**src/rtl/alu_op_sequencer.sv**
```systemverilog
// alu_op_sequencer
// Control sequencer for one fetch/execute pass of a register-to-register ALU
// instruction on a single-bus datapath. A start request runs these steps:
// fetch (T0..T2), operand transfer (T3), ALU operation (T4) and write-back
// (T5, and T6 for mul/div). The sequence ends with a one-cycle done pulse.
// Every strobe is a Moore decode of the registered state and the captured IR.
//
// Ports
//   clock, clear        rising-edge clock, synchronous active-high reset
//   start               request one instruction (ignored while busy)
//   mem_ready           memory read complete (stalls T1 while low)
//   ir_value            instruction word from the memory data path
//   busy/done/illegal   status: active, completion pulse, illegal pulse
//   pc_out..y_in        fetch/datapath strobes
//   zlow_*/zhigh_*/lo_in/hi_in/alu_en   Z, HI/LO and ALU strobes
//   alu_op              opcode latched for the ALU
//   gp_out / gp_in      one-hot register bus-drive / load enables
module alu_op_sequencer #(
  parameter int DATA_W   = 32,
  parameter int NUM_REGS = 16
) (
  input  logic                clock,
  input  logic                clear,
  input  logic                start,
  input  logic                mem_ready,
  input  logic [DATA_W-1:0]   ir_value,
  output logic                busy,
  output logic                done,
  output logic                illegal,
  output logic                pc_out,
  output logic                mar_in,
  output logic                inc_pc,
  output logic                pc_in,
  output logic                md_read,
  output logic                mdr_in,
  output logic                mdr_out,
  output logic                ir_in,
  output logic                y_in,
  output logic                zlow_in,
  output logic                zhigh_in,
  output logic                zlow_out,
  output logic                zhigh_out,
  output logic                lo_in,
  output logic                hi_in,
  output logic                alu_en,
  output logic [4:0]          alu_op,
  output logic [NUM_REGS-1:0] gp_out,
  output logic [NUM_REGS-1:0] gp_in
);

  localparam logic [4:0] OP_ADD  = 5'b00011;
  localparam logic [4:0] OP_SUB  = 5'b00100;
  localparam logic [4:0] OP_AND  = 5'b00101;
  localparam logic [4:0] OP_OR   = 5'b00110;
  localparam logic [4:0] OP_ROR  = 5'b00111;
  localparam logic [4:0] OP_ROL  = 5'b01000;
  localparam logic [4:0] OP_SHR  = 5'b01001;
  localparam logic [4:0] OP_SHRA = 5'b01010;
  localparam logic [4:0] OP_SHL  = 5'b01011;
  localparam logic [4:0] OP_MUL  = 5'b01111;
  localparam logic [4:0] OP_DIV  = 5'b10000;
  localparam logic [4:0] OP_NEG  = 5'b10001;
  localparam logic [4:0] OP_NOT  = 5'b10010;

  typedef enum logic [3:0] {
    S_IDLE, S_T0, S_T1, S_T2, S_T3, S_T4, S_T5, S_T6, S_DONE
  } state_t;

  state_t            state;
  logic [DATA_W-1:0] ir_q;
  logic              ill_q;
  logic              t1_first;
  logic [4:0]        op_q;
  logic [3:0]        ra_q, rb_q, rc_q;
  logic              unused_ir_parity;

  function automatic logic is_binary(input logic [4:0] op);
    return op inside {OP_ADD, OP_SUB, OP_AND, OP_OR, OP_ROR, OP_ROL,
                      OP_SHR, OP_SHRA, OP_SHL, OP_MUL, OP_DIV};
  endfunction

  function automatic logic is_unary(input logic [4:0] op);
    return op inside {OP_NEG, OP_NOT};
  endfunction

  function automatic logic is_muldiv(input logic [4:0] op);
    return op inside {OP_MUL, OP_DIV};
  endfunction

  function automatic logic reg_ok(input logic [3:0] idx);
    return int'({28'd0, idx}) < NUM_REGS;
  endfunction

  // mul/div write HI/LO rather than Ra, so Ra is only checked when it is a destination.
  function automatic logic is_legal(input logic [DATA_W-1:0] w);
    logic [4:0] op;
    logic       ra_used;
    op      = w[31:27];
    ra_used = !is_muldiv(op);
    if (is_binary(op))
      return (!ra_used || reg_ok(w[26:23])) && reg_ok(w[22:19]) && reg_ok(w[18:15]);
    else if (is_unary(op))
      return reg_ok(w[26:23]) && reg_ok(w[22:19]);
    else
      return 1'b0;
  endfunction

  function automatic logic [NUM_REGS-1:0] reg_sel(input logic [3:0] idx);
    logic [NUM_REGS-1:0] v;
    v = '0;
    for (int i = 0; i < NUM_REGS; i++)
      if (idx == i[3:0]) v[i] = 1'b1;
    return v;
  endfunction

  assign op_q = ir_q[31:27];
  assign ra_q = ir_q[26:23];
  assign rb_q = ir_q[22:19];
  assign rc_q = ir_q[18:15];
  // Only the opcode and register fields are decoded; the rest of IR is carried along.
  assign unused_ir_parity = ^ir_q;

  always_ff @(posedge clock) begin
    if (clear) begin
      state    <= S_IDLE;
      ir_q     <= '0;
      alu_op   <= '0;
      ill_q    <= 1'b0;
      t1_first <= 1'b0;
    end else begin
      case (state)
        S_IDLE: if (start) state <= S_T0;
        S_T0: begin
          state    <= S_T1;
          t1_first <= 1'b1;
        end
        S_T1: begin
          t1_first <= 1'b0;
          if (mem_ready) state <= S_T2;
        end
        S_T2: begin
          // The legality decision uses the word being captured, so an illegal
          // instruction goes straight to DONE without issuing any execute strobe.
          ir_q   <= ir_value;
          alu_op <= ir_value[31:27];
          ill_q  <= !is_legal(ir_value);
          if (!is_legal(ir_value))          state <= S_DONE;
          else if (is_binary(ir_value[31:27])) state <= S_T3;
          else                              state <= S_T4;
        end
        S_T3:    state <= S_T4;
        S_T4:    state <= S_T5;
        S_T5:    state <= is_muldiv(op_q) ? S_T6 : S_DONE;
        S_T6:    state <= S_DONE;
        S_DONE:  state <= S_IDLE;
        default: state <= S_IDLE;
      endcase
    end
  end

  always_comb begin
    busy      = (state != S_IDLE);
    done      = 1'b0;
    illegal   = 1'b0;
    pc_out    = 1'b0;
    mar_in    = 1'b0;
    inc_pc    = 1'b0;
    pc_in     = 1'b0;
    md_read   = 1'b0;
    mdr_in    = 1'b0;
    mdr_out   = 1'b0;
    ir_in     = 1'b0;
    y_in      = 1'b0;
    zlow_in   = 1'b0;
    zhigh_in  = 1'b0;
    zlow_out  = 1'b0;
    zhigh_out = 1'b0;
    lo_in     = 1'b0;
    hi_in     = 1'b0;
    alu_en    = 1'b0;
    gp_out    = '0;
    gp_in     = '0;
    case (state)
      S_T0: begin
        pc_out  = 1'b1;
        mar_in  = 1'b1;
        inc_pc  = 1'b1;
        zlow_in = 1'b1;
      end
      S_T1: begin
        // The incremented PC is loaded once; the memory strobes stay up through a stall.
        zlow_out = 1'b1;
        pc_in    = t1_first;
        md_read  = 1'b1;
        mdr_in   = 1'b1;
      end
      S_T2: begin
        mdr_out = 1'b1;
        ir_in   = 1'b1;
      end
      S_T3: begin
        gp_out = reg_sel(rb_q);
        y_in   = 1'b1;
      end
      S_T4: begin
        alu_en   = 1'b1;
        zlow_in  = 1'b1;
        zhigh_in = is_muldiv(op_q);
        gp_out   = reg_sel(is_binary(op_q) ? rc_q : rb_q);
      end
      S_T5: begin
        zlow_out = 1'b1;
        if (is_muldiv(op_q)) lo_in = 1'b1;
        else                 gp_in = reg_sel(ra_q);
      end
      S_T6: begin
        zhigh_out = 1'b1;
        hi_in     = 1'b1;
      end
      S_DONE: begin
        done    = 1'b1;
        illegal = ill_q;
      end
      default: ;
    endcase
  end

endmodule
```
**config.mk**
```make
export PLATFORM = ihp-sg13g2
export DESIGN_NAME = alu_op_sequencer
export DESIGN_NICKNAME = d
export VERILOG_FILES = /design/src/rtl/alu_op_sequencer.sv
export SDC_FILE = /design/constraint.sdc
export NUM_CORES = 1
export LEC_CHECK = 0
export BUFFER_PORTS_ARGS = -buffer_cell sg13g2_buf_2
export CAP_MARGIN = 20
export CORE_MARGIN = 20
export CORE_UTILIZATION = 49
export CTS_BUF_LIST = sg13g2_buf_4 sg13g2_buf_8
export DETAILED_ROUTE_END_ITERATION = 8
export PLACE_DENSITY_LB_ADDON = 0.12
export SYNTH_ARGS = -nofsm -noshare
export SYNTH_HDL_FRONTEND = slang
export SYNTH_SLANG_ARGS = --single-unit
```
**constraint.sdc**
```tcl
create_clock -name clock -period 1.4 [get_ports clock]
set_input_delay 0.28 -clock clock [delete_from_list [all_inputs] [get_ports clock]]
set_output_delay 0.28 -clock clock [all_outputs]
set_load 0.1 [all_outputs]
```
==> impl_metrics.tcl, run 1 <==
set metrics [dict create \
    status "did not finish" \
    haltStage "3_5_place_dp" \
    error "[ERROR DPL-0033] detailed placement checks failed during check placement." \
    die_h_um 118.1 \
    synth_cell_types 31 \
    port_buffers 76 \
    avgSynthCellArea_um2 13.23 \
    die_w_um 118.1 \
    boundaryPins 92 \
    netlist_area_mm2 0.002990 \
    dp_hpwl_um 10680 \
    synth_seq_cells 23 \
    row_count 19 \
    ys_seq_area_frac 0.3768 \
    syn_inst 226 \
    yosysWarnings 1 \
    start_util 0.5354 \
    ys.flop_type "dfrbpq_1" \
    place.gp.congestion 0.5319 \
]
==> synthesized netlist by cell type (2+ instances only) <==
| library cell | count | area share |
|---|---|---|
| mux2_2 | 6 | 0.040 |
| inv_1 | 7 | 0.013 |
| nand2_1 | 43 | 0.10 |
| and2_1 | 7 | 0.021 |
| nor2b_1 | 7 | 0.021 |
| nand2_2 | 2 | 0.0073 |
| o21ai_1 | 6 | 0.018 |
| buf_1 | 14 | 0.034 |
| a22oi_1 | 2 | 0.0073 |
| nor4_1 | 6 | 0.022 |
| nor4_2 | 4 | 0.029 |
| nand3b_1 | 3 | 0.013 |
| a21oi_1 | 22 | 0.067 |
| nor3_1 | 18 | 0.055 |
| dfrbpq_1 | 23 | 0.38 |
| nand3_1 | 4 | 0.012 |
| nand2b_1 | 10 | 0.030 |
| nor2_1 | 25 | 0.061 |
| or2_1 | 2 | 0.0061 |
| buf_4 | 2 | 0.0097 |
| buf_2 | 3 | 0.0091 |
==> through the flow <==
stage / hold WS (ps) / TNS (ps) / setup slack, ps / cells / area, um2
2_1_floorplan: 276.8 / -21700 / -934.9 / 248 / 3348
3_3_place_gp: 304.1 / -1996 / -108.4 / 352 / 5538
==> logic make-up after synthesis <==
group | Yosys count | synth area share
AO/OA/AOI/OAI | 32 | 0.1013
XOR/XNOR | 1 | 0.004854
buffers and inverters | 27 | 0.06796
flip-flops | 23 | 0.3768
multiplexers | 7 | 0.04612
other | 1 | 0.002427
AND/OR/NAND/NOR | 135 | 0.4005
==> inputs of run 2 (changes only) <==
CORE_AREA = 20 20 111 114   (was unset)
CORE_MARGIN = unset   (was 20)
CORE_UTILIZATION = unset   (was 49)
CTS_BUF_LIST = unset   (was sg13g2_buf_4 sg13g2_buf_8)
DIE_AREA = 0 0 131 134   (was unset)
PLACE_DENSITY_LB_ADDON = 0.15   (was 0.12)
==> run 2 against run 1 <==
Against the previous run:
- synthesized area unchanged
- the flow now finishes, with violations (setup timing)
- synthesized cell count unchanged
==> impl_metrics.tcl, run 2 <==
set metrics [dict create \
    die_w_um 131 \
    antenna_found_initial 0 \
    p_leak_nw 216.0 \
    peakVddDrop_uv 4549 \
    synthTopCellsByCount "nand2_1 (43), nor2_1 (25), dfrbpq_1 (23)" \
    yosysTopAreaCellShare 0.3768 \
    stdcell_count 379 \
    ys_top_cells_by_area "dfrbpq_1 (38%), nand2_1 (10%), a21oi_1 (6.7%)" \
    drt-vias-per-instance 5.222 \
    cts-root-buf "buf_4" \
    cp-start-kind "flip-flop" \
    place_ws_ps -179.6 \
    cts.clk_slew.worst_paths_ps 40 \
    ys.flop_type "dfrbpq_1" \
    grt_max_degree 9 \
    die_area_mm2 0.01755 \
    clkLatencyLatePin_ps 190 \
    critPathMaxFanout 7 \
    drv_fanout 0 \
    numClockSinks 23 \
    finalSetupViolations 34 \
    grt_overflow 0 \
    dr.pass1.iters 4 \
    htreeDepth 2 \
    netlist_area_mm2 0.002990 \
    fin_ws_ps -378.8 \
    dp_hpwl_um 7312 \
    die_h_um 134 \
    synth_seq_cells 23 \
    boundaryPins 92 \
    row_count 24 \
    synth_cell_types 31 \
    slew_headroom 0.9121 \
    totalWireLength_um 9131 \
    syn2layout_area_growth_pct 104.4 \
    rsz0062_at_grt "true" \
    vias 1979 \
    yosys.area.top_type "dfrbpq_1" \
    wl_metal4_um 254 \
    drv_slew 0 \
    top_regs "ir_q (12), alu_op (5), state (4)" \
    worstPathRequired_ps 1120 \
    cts_tree "done" \
    hold_class "input pin to flip-flop" \
    grt_usage 0.07016 \
    drive_gt1_frac 0.4512 \
    critical_path_arrival_ps 1500 \
    port_buffers 76 \
    critPathKind "flip-flop to output port" \
    numCtsBuffers 5 \
    start_util 0.3633 \
    top_register "ir_q" \
    place.gp.congestion 0.5193 \
    final_antenna_net_count 0 \
    grt_pass1_wl_um 13460 \
    avgSynthCellArea_um2 13.23 \
    dp_cells 353 \
    drc 0 \
    taps 0 \
    violations "setup timing" \
    n_antenna_cell 0 \
    yosysWarnings 1 \
    grt_pass1_vias 1918 \
    final_nets 415 \
    skew_ps 4.639 \
    metal2_length_um 5349 \
    final_cell_mix "buf_1 (43), nand2_1 (42), buf_2 (42)" \
    largest_reg_flops 12 \
    fmax_mhz 562.2 \
    wl_per_cell_um 24.09 \
    final-hold-violation-count 0 \
    syn_inst 226 \
    dr_wl_metal3_um 3527 \
    final_common_cell "buf_1" \
    drt-initial-drc-count 118 \
    min_period_ps 1779 \
    synth.most_common_cell "nand2_1" \
    core_area_mm2 0.008230 \
    status "finished, violations left" \
    cts.path.max_buffers 2 \
    critPathCaptureType "output port" \
    tightest_slew_ps 220.5 \
    power.density_mw_per_mm2 277.3 \
    drv_cap 0 \
    ys_seq_area_frac 0.3768 \
    finalCritPeriodShare 1.271 \
]
==> run 2: power breakdown <==
part / switching (mW) / internal, mW
registers: 0.0195 / 0.929
logic: 0.297 / 0.155
clock network: 0.152 / 0.142
total: 0.469 / 1.23
==> run 2: logic make-up after synthesis <==
group	Yosys count	synth area share
compound gates	32	0.1013
xor+xnor	1	0.004854
buf+inv	27	0.06796
flops	23	0.3768
mux	7	0.04612
other cells	1	0.002427
simple gates	135	0.4005
==> run 2: routing by layer <==
metal | up-vias | global-route usage | share of wire
Metal3 | 39 | 0.09627 | 0.39
Metal5 | - | 0 | 0
Metal1 | 1053 | - | -
Metal4 | 0 | 0 | 0.028
Metal2 | 887 | 0.1994 | 0.59
==> run 2: worst max-delay path, stage by stage, from the launching register on <==
cell and delay (ps):
dfrbpq_2 210, nor2b_2 130, a21oi_2 40, buf_1 70, buf_1 60, o21ai_1 100
mux2_2 210, buf_8 100, nor4_2 220, buf_16 150
==> run 2: cell type report <==
| type | instances | area (um2) |
|---|---|---|
| clock inverter | 1 | 5.443 |
| multi-input combinational | 175 | 1883 |
| inverter | 8 | 50.80 |
| sequential | 23 | 1138 |
| clock buffer | 6 | 79.83 |
| timing repair buffer | 143 | 2789 |
| fill | 346 | 2117 |
| tie | 23 | 166.9 |
==> run 2: final timing paths <==
check / end / slack, ps / from / depth (start not counted)
setup / recovery: gp_out[4] / -380 / alu_op[3] / 9
hold / removal: ill_q / 250 / clear / 2
setup reg to reg: state[2] / 90 / alu_op[3] / 11
hold reg to reg: ill_q / 300 / ill_q / 2
==> run 2: through the flow <==
step | area, um2 | hold slack (ps) | setup TNS, ps | utilization | power [mW]
finish | 6113 | 247.6 | -9799 | 0.7427 | 1.695
global route | 6113 | 234.3 | -13540 | 0.7427 | 1.760
CTS | 5880 | 238.9 | -9622 | 0.7145 | 1.671
detailed placement | 5614 | 291.6 | -2313 | 0.6821 | 1.371
global placement | 5614 | 287.9 | -1425 | 0.6821 | 1.362
floorplan | 3348 | 276.8 | -21700 | - | 1.250
==> run 2: what timing repair did <==
| item | CTS | global route |
|---|---|---|
| endpoints found under the hold margin | 0 | 0 |
| endpoints found under the setup margin | 41 | 50 |
| pin swaps | 24 | 14 |
| setup buffers | 12 | 13 |
| resized for setup | 20 | 23 |
| hold buffers | 0 | 0 |
(Power assumes the default switching activity.)
==> inputs of run 3 (changes only) <==
BUFFER_PORTS_ARGS = unset   (was -buffer_cell sg13g2_buf_2)
CELL_PAD_IN_SITES_DETAIL_PLACEMENT = 1   (was unset)
CELL_PAD_IN_SITES_GLOBAL_PLACEMENT = 1   (was unset)
DONT_BUFFER_PORTS = 1   (was unset)
==> run 3 against run 2 <==
Against the previous run:
- the run still ends with setup timing unresolved
- critical path type unchanged
- clock power grew 4%
- non-clock buffer count shrank 45
- clock skew is essentially flat
- first-iteration DRC count shrank 47%
==> impl_metrics.tcl, run 3 (same netlist as run 2, synthesis figures left out) <==
set metrics [dict create \
    top_register "ir_q" \
    p_leak_nw 218.5 \
    die_h_um 134 \
    finalCritPeriodShare 1.230 \
    totalWireLength_um 8478 \
    final_antenna_net_count 0 \
    vias 1795 \
    fin_ws_ps -322.1 \
    numClockSinks 23 \
    wl_metal4_um 55 \
    taps 0 \
    n_antenna_cell 0 \
    antenna_found_initial 0 \
    grt_pass1_wl_um 13390 \
    hold_class "input pin to flip-flop" \
    dp_hpwl_um 6902 \
    cp-start-kind "flip-flop" \
    drt-initial-drc-count 62 \
    skew_ps 5.017 \
    drt-vias-per-instance 5.358 \
    final_nets 370 \
    peakVddDrop_uv 4141 \
    hold-path-endpoint "ir_q[20]" \
    reg2reg_to "state[2]" \
    critPathKind "flip-flop to output port" \
    metal2_length_um 4975 \
    hp-start "clear" \
    cts_tree "done" \
    grt_max_degree 22 \
    min_path_cells 1 \
    grt_overflow 0 \
    status "finished, violations left" \
    finalSetupViolations 34 \
    r2r_cells 10 \
    r2r-start "alu_op[4]" \
    stdcell_count 335 \
    critical_path_arrival_ps 1440 \
    final-hold-violation-count 0 \
    cts.clk_slew.worst_paths_ps 50 \
    syn2layout_area_growth_pct 63.35 \
    fmax_mhz 580.7 \
    power.density_mw_per_mm2 335.7 \
    r2r_slack_ps 120 \
    dr_wl_metal3_um 3448 \
    violations "setup timing" \
    dp_cells 315 \
    htreeDepth 2 \
    die_area_mm2 0.01755 \
    drc 0 \
    place.gp.congestion 0.5235 \
    worstPathRequired_ps 1120 \
    dpl_cell_area_mm2 0.004574 \
    wl_per_cell_um 25.31 \
    dr.pass1.iters 4 \
    final_cell_mix "nand2_1 (42), buf_8 (42), buf_1 (37)" \
    drive_gt1_frac 0.3910 \
    power.total_mw 1.640 \
    drv_slew 0 \
    cts.path.max_buffers 2 \
    totalNegativeSetupSlack_ps -7525 \
    cts-root-buf "buf_4" \
    critPathMaxFanout 6 \
    largest_reg_flops 12 \
    critPathCaptureType "output port" \
    core_area_mm2 0.008230 \
    tightest_slew_ps 451.8 \
    fin_area_mm2 0.004884 \
    clkLatencyLatePin_ps 190 \
    drv_fanout 0 \
    start_util 0.3633 \
    top_regs "ir_q (12), alu_op (5), state (4)" \
    numCtsBuffers 5 \
    slew_headroom 0.8198 \
    grt_usage 0.06801 \
    die_w_um 131 \
    hold_ws_ps 136.2 \
    row_count 24 \
    drv_cap 0 \
    rsz0062_at_grt "true" \
    grt_pass1_vias 2016 \
    port_buffers 0 \
    min_period_ps 1722 \
    boundaryPins 92 \
]
## run 3: changes by cell type in the layout (fill, tap and decap cells not counted), moves of 6 or more
| cell | delta |
|---|---|
| buf_2 | -31 |
| buf_8 | +27 |
| buf_16 | -34 |
| buf_1 | -6 |
## run 3: per-layer routing
metal | global-route usage | share of wire
Metal5 | 0 | 0
Metal3 | 0.09926 | 0.41
Metal4 | 0 | 0.0065
Metal2 | 0.1851 | 0.59
## run 3: final cells by class
type / count / area (um2)
repair buffers: 98 / 1551
flip-flops and latches: 23 / 1136
multi-input cells: 175 / 1883
clock inverters: 1 / 5.443
tie cells: 23 / 166.9
clock buffers: 7 / 87.09
fillers: 577 / 3346
inverters: 8 / 54.43
## run 3: per-stage QoR
stage / utilization / worst slack, ps
2_1_floorplan: - / -934.9
3_3_place_gp: 0.5558 / -104.9
3_5_place_dp: 0.5558 / -141.6
4_1_cts: 0.5842 / -318.7
5_1_grt: 0.5935 / -441.5
6_report: 0.5935 / -322.1
## run 3: critical path, stage by stage, from the launching register on
cell      delay [ps]
dfrbpq_2         220
nor2b_2          130
a21oi_2           50
o21ai_1          140
nand2_2          150
mux2_2           230
buf_8            100
nor3_2           100
buf_8            140
## run 3: worst max-delay path by stage
stage / startpoint / end / slack [ps] / cells past startpoint
detailed placement: alu_op[3] / gp_out[12] / -140 / 7
global route: alu_op[1] / gp_out[6] / -440 / 9
floorplan: state[3] / gp_out[12] / -930 / 6
CTS: alu_op[4] / gp_out[12] / -320 / 7
finish: alu_op[3] / gp_out[9] / -320 / 8
global placement: alu_op[3] / gp_out[12] / -100 / 7
## run 3: report_power, final
group / internal (mW) / switching [mW]
Combinational: 0.112 / 0.273
Clock: 0.150 / 0.156
Sequential: 0.928 / 0.0215
## run 3: repair_timing
| action | in CTS | in global routing |
|---|---|---|
| setup buffers | 11 | 4 |
| endpoints found under the setup margin | 36 | 44 |
| cloned | 0 | 0 |
| hold buffers | 0 | 0 |
| pin swaps | 18 | 9 |
| resized for setup | 10 | 14 |
==> inputs of run 4 (changes only) <==
ABC_AREA = 1   (was unset)
==> run 4 against run 3 <==
Against the previous run:
- the run still ends with setup timing unresolved
- total power is 14% higher
- setup slack better by 5.2 ps
- via count is 6.3% higher
==> impl_metrics.tcl, run 4 <==
set metrics [dict create \
    dp_hpwl_um 7353 \
    ys.flop_type "dfrbpq_1" \
    largest_reg_flops 12 \
    top_register "ir_q" \
    cts-root-buf "buf_4" \
    core_area_mm2 0.008230 \
    slowest_stage "dfrbpq_1" \
    htreeDepth 2 \
    synth.most_common_cell "nand2_1" \
    antenna_found_initial 0 \
    die_w_um 131 \
    critPathCaptureType "output port" \
    cp-start-kind "flip-flop" \
    drc 0 \
    drv_fanout 0 \
    totalWireLength_um 8946 \
    fin_ws_ps -316.9 \
    yosys.area.top_type "dfrbpq_1" \
    netlist_area_mm2 0.002985 \
    busiest_layer "Metal2" \
    n_fill_cell 588 \
    numCtsBuffers 5 \
    grt_max_degree 9 \
    max_stage_delay_ps 190 \
    n_antenna_cell 0 \
    r2r_cells 12 \
    multi_input_area_mm2 0.001774 \
    grt_pass1_wl_um 13730 \
    synth_cell_types 24 \
    power.total_mw 1.873 \
    dr.pass1.iters 4 \
    grt_pass1_vias 2026 \
    min_path_cells 1 \
    yosysWarnings 1 \
    numClockSinks 23 \
    cts.clk_slew.worst_paths_ps 50 \
    r2r_slack_ps 190 \
    yosysTopAreaCellShare 0.3775 \
    drv_slew 0 \
    skew_ps 5.586 \
    min_period_ps 1717 \
    synthTopCellsByCount "nand2_1 (41), nor2_1 (35), inv_1 (26)" \
    vias 1908 \
    r2r-start "alu_op[4]" \
    synth_seq_cells 23 \
    hold_class "input pin to flip-flop" \
    peakVddDrop_uv 5454 \
    die_h_um 134 \
    top_regs "ir_q (12), alu_op (5), state (4)" \
    hold_ws_ps 127.8 \
    rsz0062_at_grt "true" \
    metal2_usage 0.2046 \
    die_area_mm2 0.01755 \
    drv_cap 0 \
    hold-path-endpoint "alu_op[0]" \
    finalCritPeriodShare 1.226 \
    ys_seq_area_frac 0.3775 \
    avgSynthCellArea_um2 11.84 \
    critical_path_arrival_ps 1440 \
    power.density_mw_per_mm2 379.0 \
    drt-vias-per-instance 5.102 \
    p_leak_nw 210.2 \
    tightest_slew_ps 449.0 \
    fin_area_mm2 0.004941 \
    critPathMaxFanout 4 \
    violations "setup timing" \
    final_nets 409 \
    port_buffers 0 \
    hp-start "clear" \
    ys_top_cells_by_area "dfrbpq_1 (38%), nand2_1 (10%), nor2_1 (8.5%)" \
    metal3_usage 0.09387 \
    reg2reg_to "state[0]" \
    final-hold-violation-count 0 \
    slew_headroom 0.8209 \
    cts_tree "done" \
    drive_gt1_frac 0.4225 \
    syn2layout_area_growth_pct 65.53 \
    status "finished, violations left" \
    dpl_cell_area_mm2 0.004552 \
    critPathKind "flip-flop to output port" \
    worstPathRequired_ps 1120 \
    row_count 24 \
    boundaryPins 92 \
    cts_hold_buf 0 \
    grt_overflow 0 \
    groute.layer.metal4.usage 0 \
    grt_usage 0.07057 \
    place_ws_ps -169.9 \
    final_common_cell "buf_1" \
    fmax_mhz 582.4 \
    clkLatencyLatePin_ps 200 \
    place.gp.congestion 0.5414 \
    final_cell_mix "buf_1 (43), buf_8 (39), nor2_2 (29)" \
    taps 0 \
    cp_cell_sequence "inv_2, nor2_2, nor2b_2, nor2b_2, nand2_2, buf_8, nand2_2, nand3_1, nand2_2, nand3_1, buf_4, nor2b_2, buf_8" \
    regArea_mm2 0.001139 \
    cts.path.max_buffers 2 \
    final_antenna_net_count 0 \
    wl_per_cell_um 23.92 \
    drt-initial-drc-count 107 \
    start_util 0.3627 \
    finalSetupViolations 34 \
    syn_inst 252 \
]
[run 4: cell families after synthesis]
group	count (synthesis)	synth area share
DFF	23	0.3775
buffers and inverters	46	0.1021
and+or+nand+nor	141	0.3915
xor gates and xnor gates	1	0.004863
AOI/OAI and AO/OA	40	0.1216
other	1	0.002432
[run 4: worst max-delay path by stage]
stage,startpoint,end,slack (ps),cells after the start
after global placement,alu_op[2],gp_out[4],-80,11
after CTS,alu_op[4],gp_out[1],-330,13
after floorplan,state[3],gp_out[0],-460,7
after global routing,alu_op[4],gp_out[1],-450,12
final,alu_op[4],gp_out[14],-320,13
after detailed placement,alu_op[2],gp_out[6],-170,9
[run 4: worst max-delay path, delay by kind of cell, from the launching register on]
family / cells / cell delay [ps]
buf+inv: 4 / 380
simple gates: 9 / 690
flops: 1 / 190
[run 4: cell type report]
| class | count | share of cell area |
|---|---|---|
| inverters | 29 | 0.03562 |
| repair buffers | 109 | 0.3221 |
| multi-input cells | 182 | 0.3592 |
| tie cells | 23 | 0.03379 |
| clock inverters | 1 | 0.001102 |
| flip-flops and latches | 23 | 0.2306 |
| clock buffers | 7 | 0.01763 |
[run 4: metrics by stage]
stage / util / std cells / TNS (ps)
floorplan: - / 274 / -6638
global placement: 0.5531 / 351 / -1093
detailed placement: 0.5531 / 351 / -2113
CTS: 0.5873 / 370 / -7600
global route: 0.6003 / 374 / -11380
finish: 0.6003 / 374 / -7615
[run 4: power breakdown]
part           total (mW)  internal (mW)  switching (mW)
Clock               0.310          0.150           0.160
Combinational       0.579          0.183           0.396
Sequential          0.983          0.956          0.0279
[run 4: per-layer routing]
metal,routed length [um],part of all wire
Metal2,5460,0.61
Metal3,3420,0.38
Metal4,65,0.0073
Metal5,0,0
[run 4: repair_timing]
action,CTS,global route
endpoints found under the hold margin,0,0
pin swaps,20,12
endpoints found under the setup margin,39,40
gates cloned,0,0
setup buffers,11,6
gates resized for setup,28,19
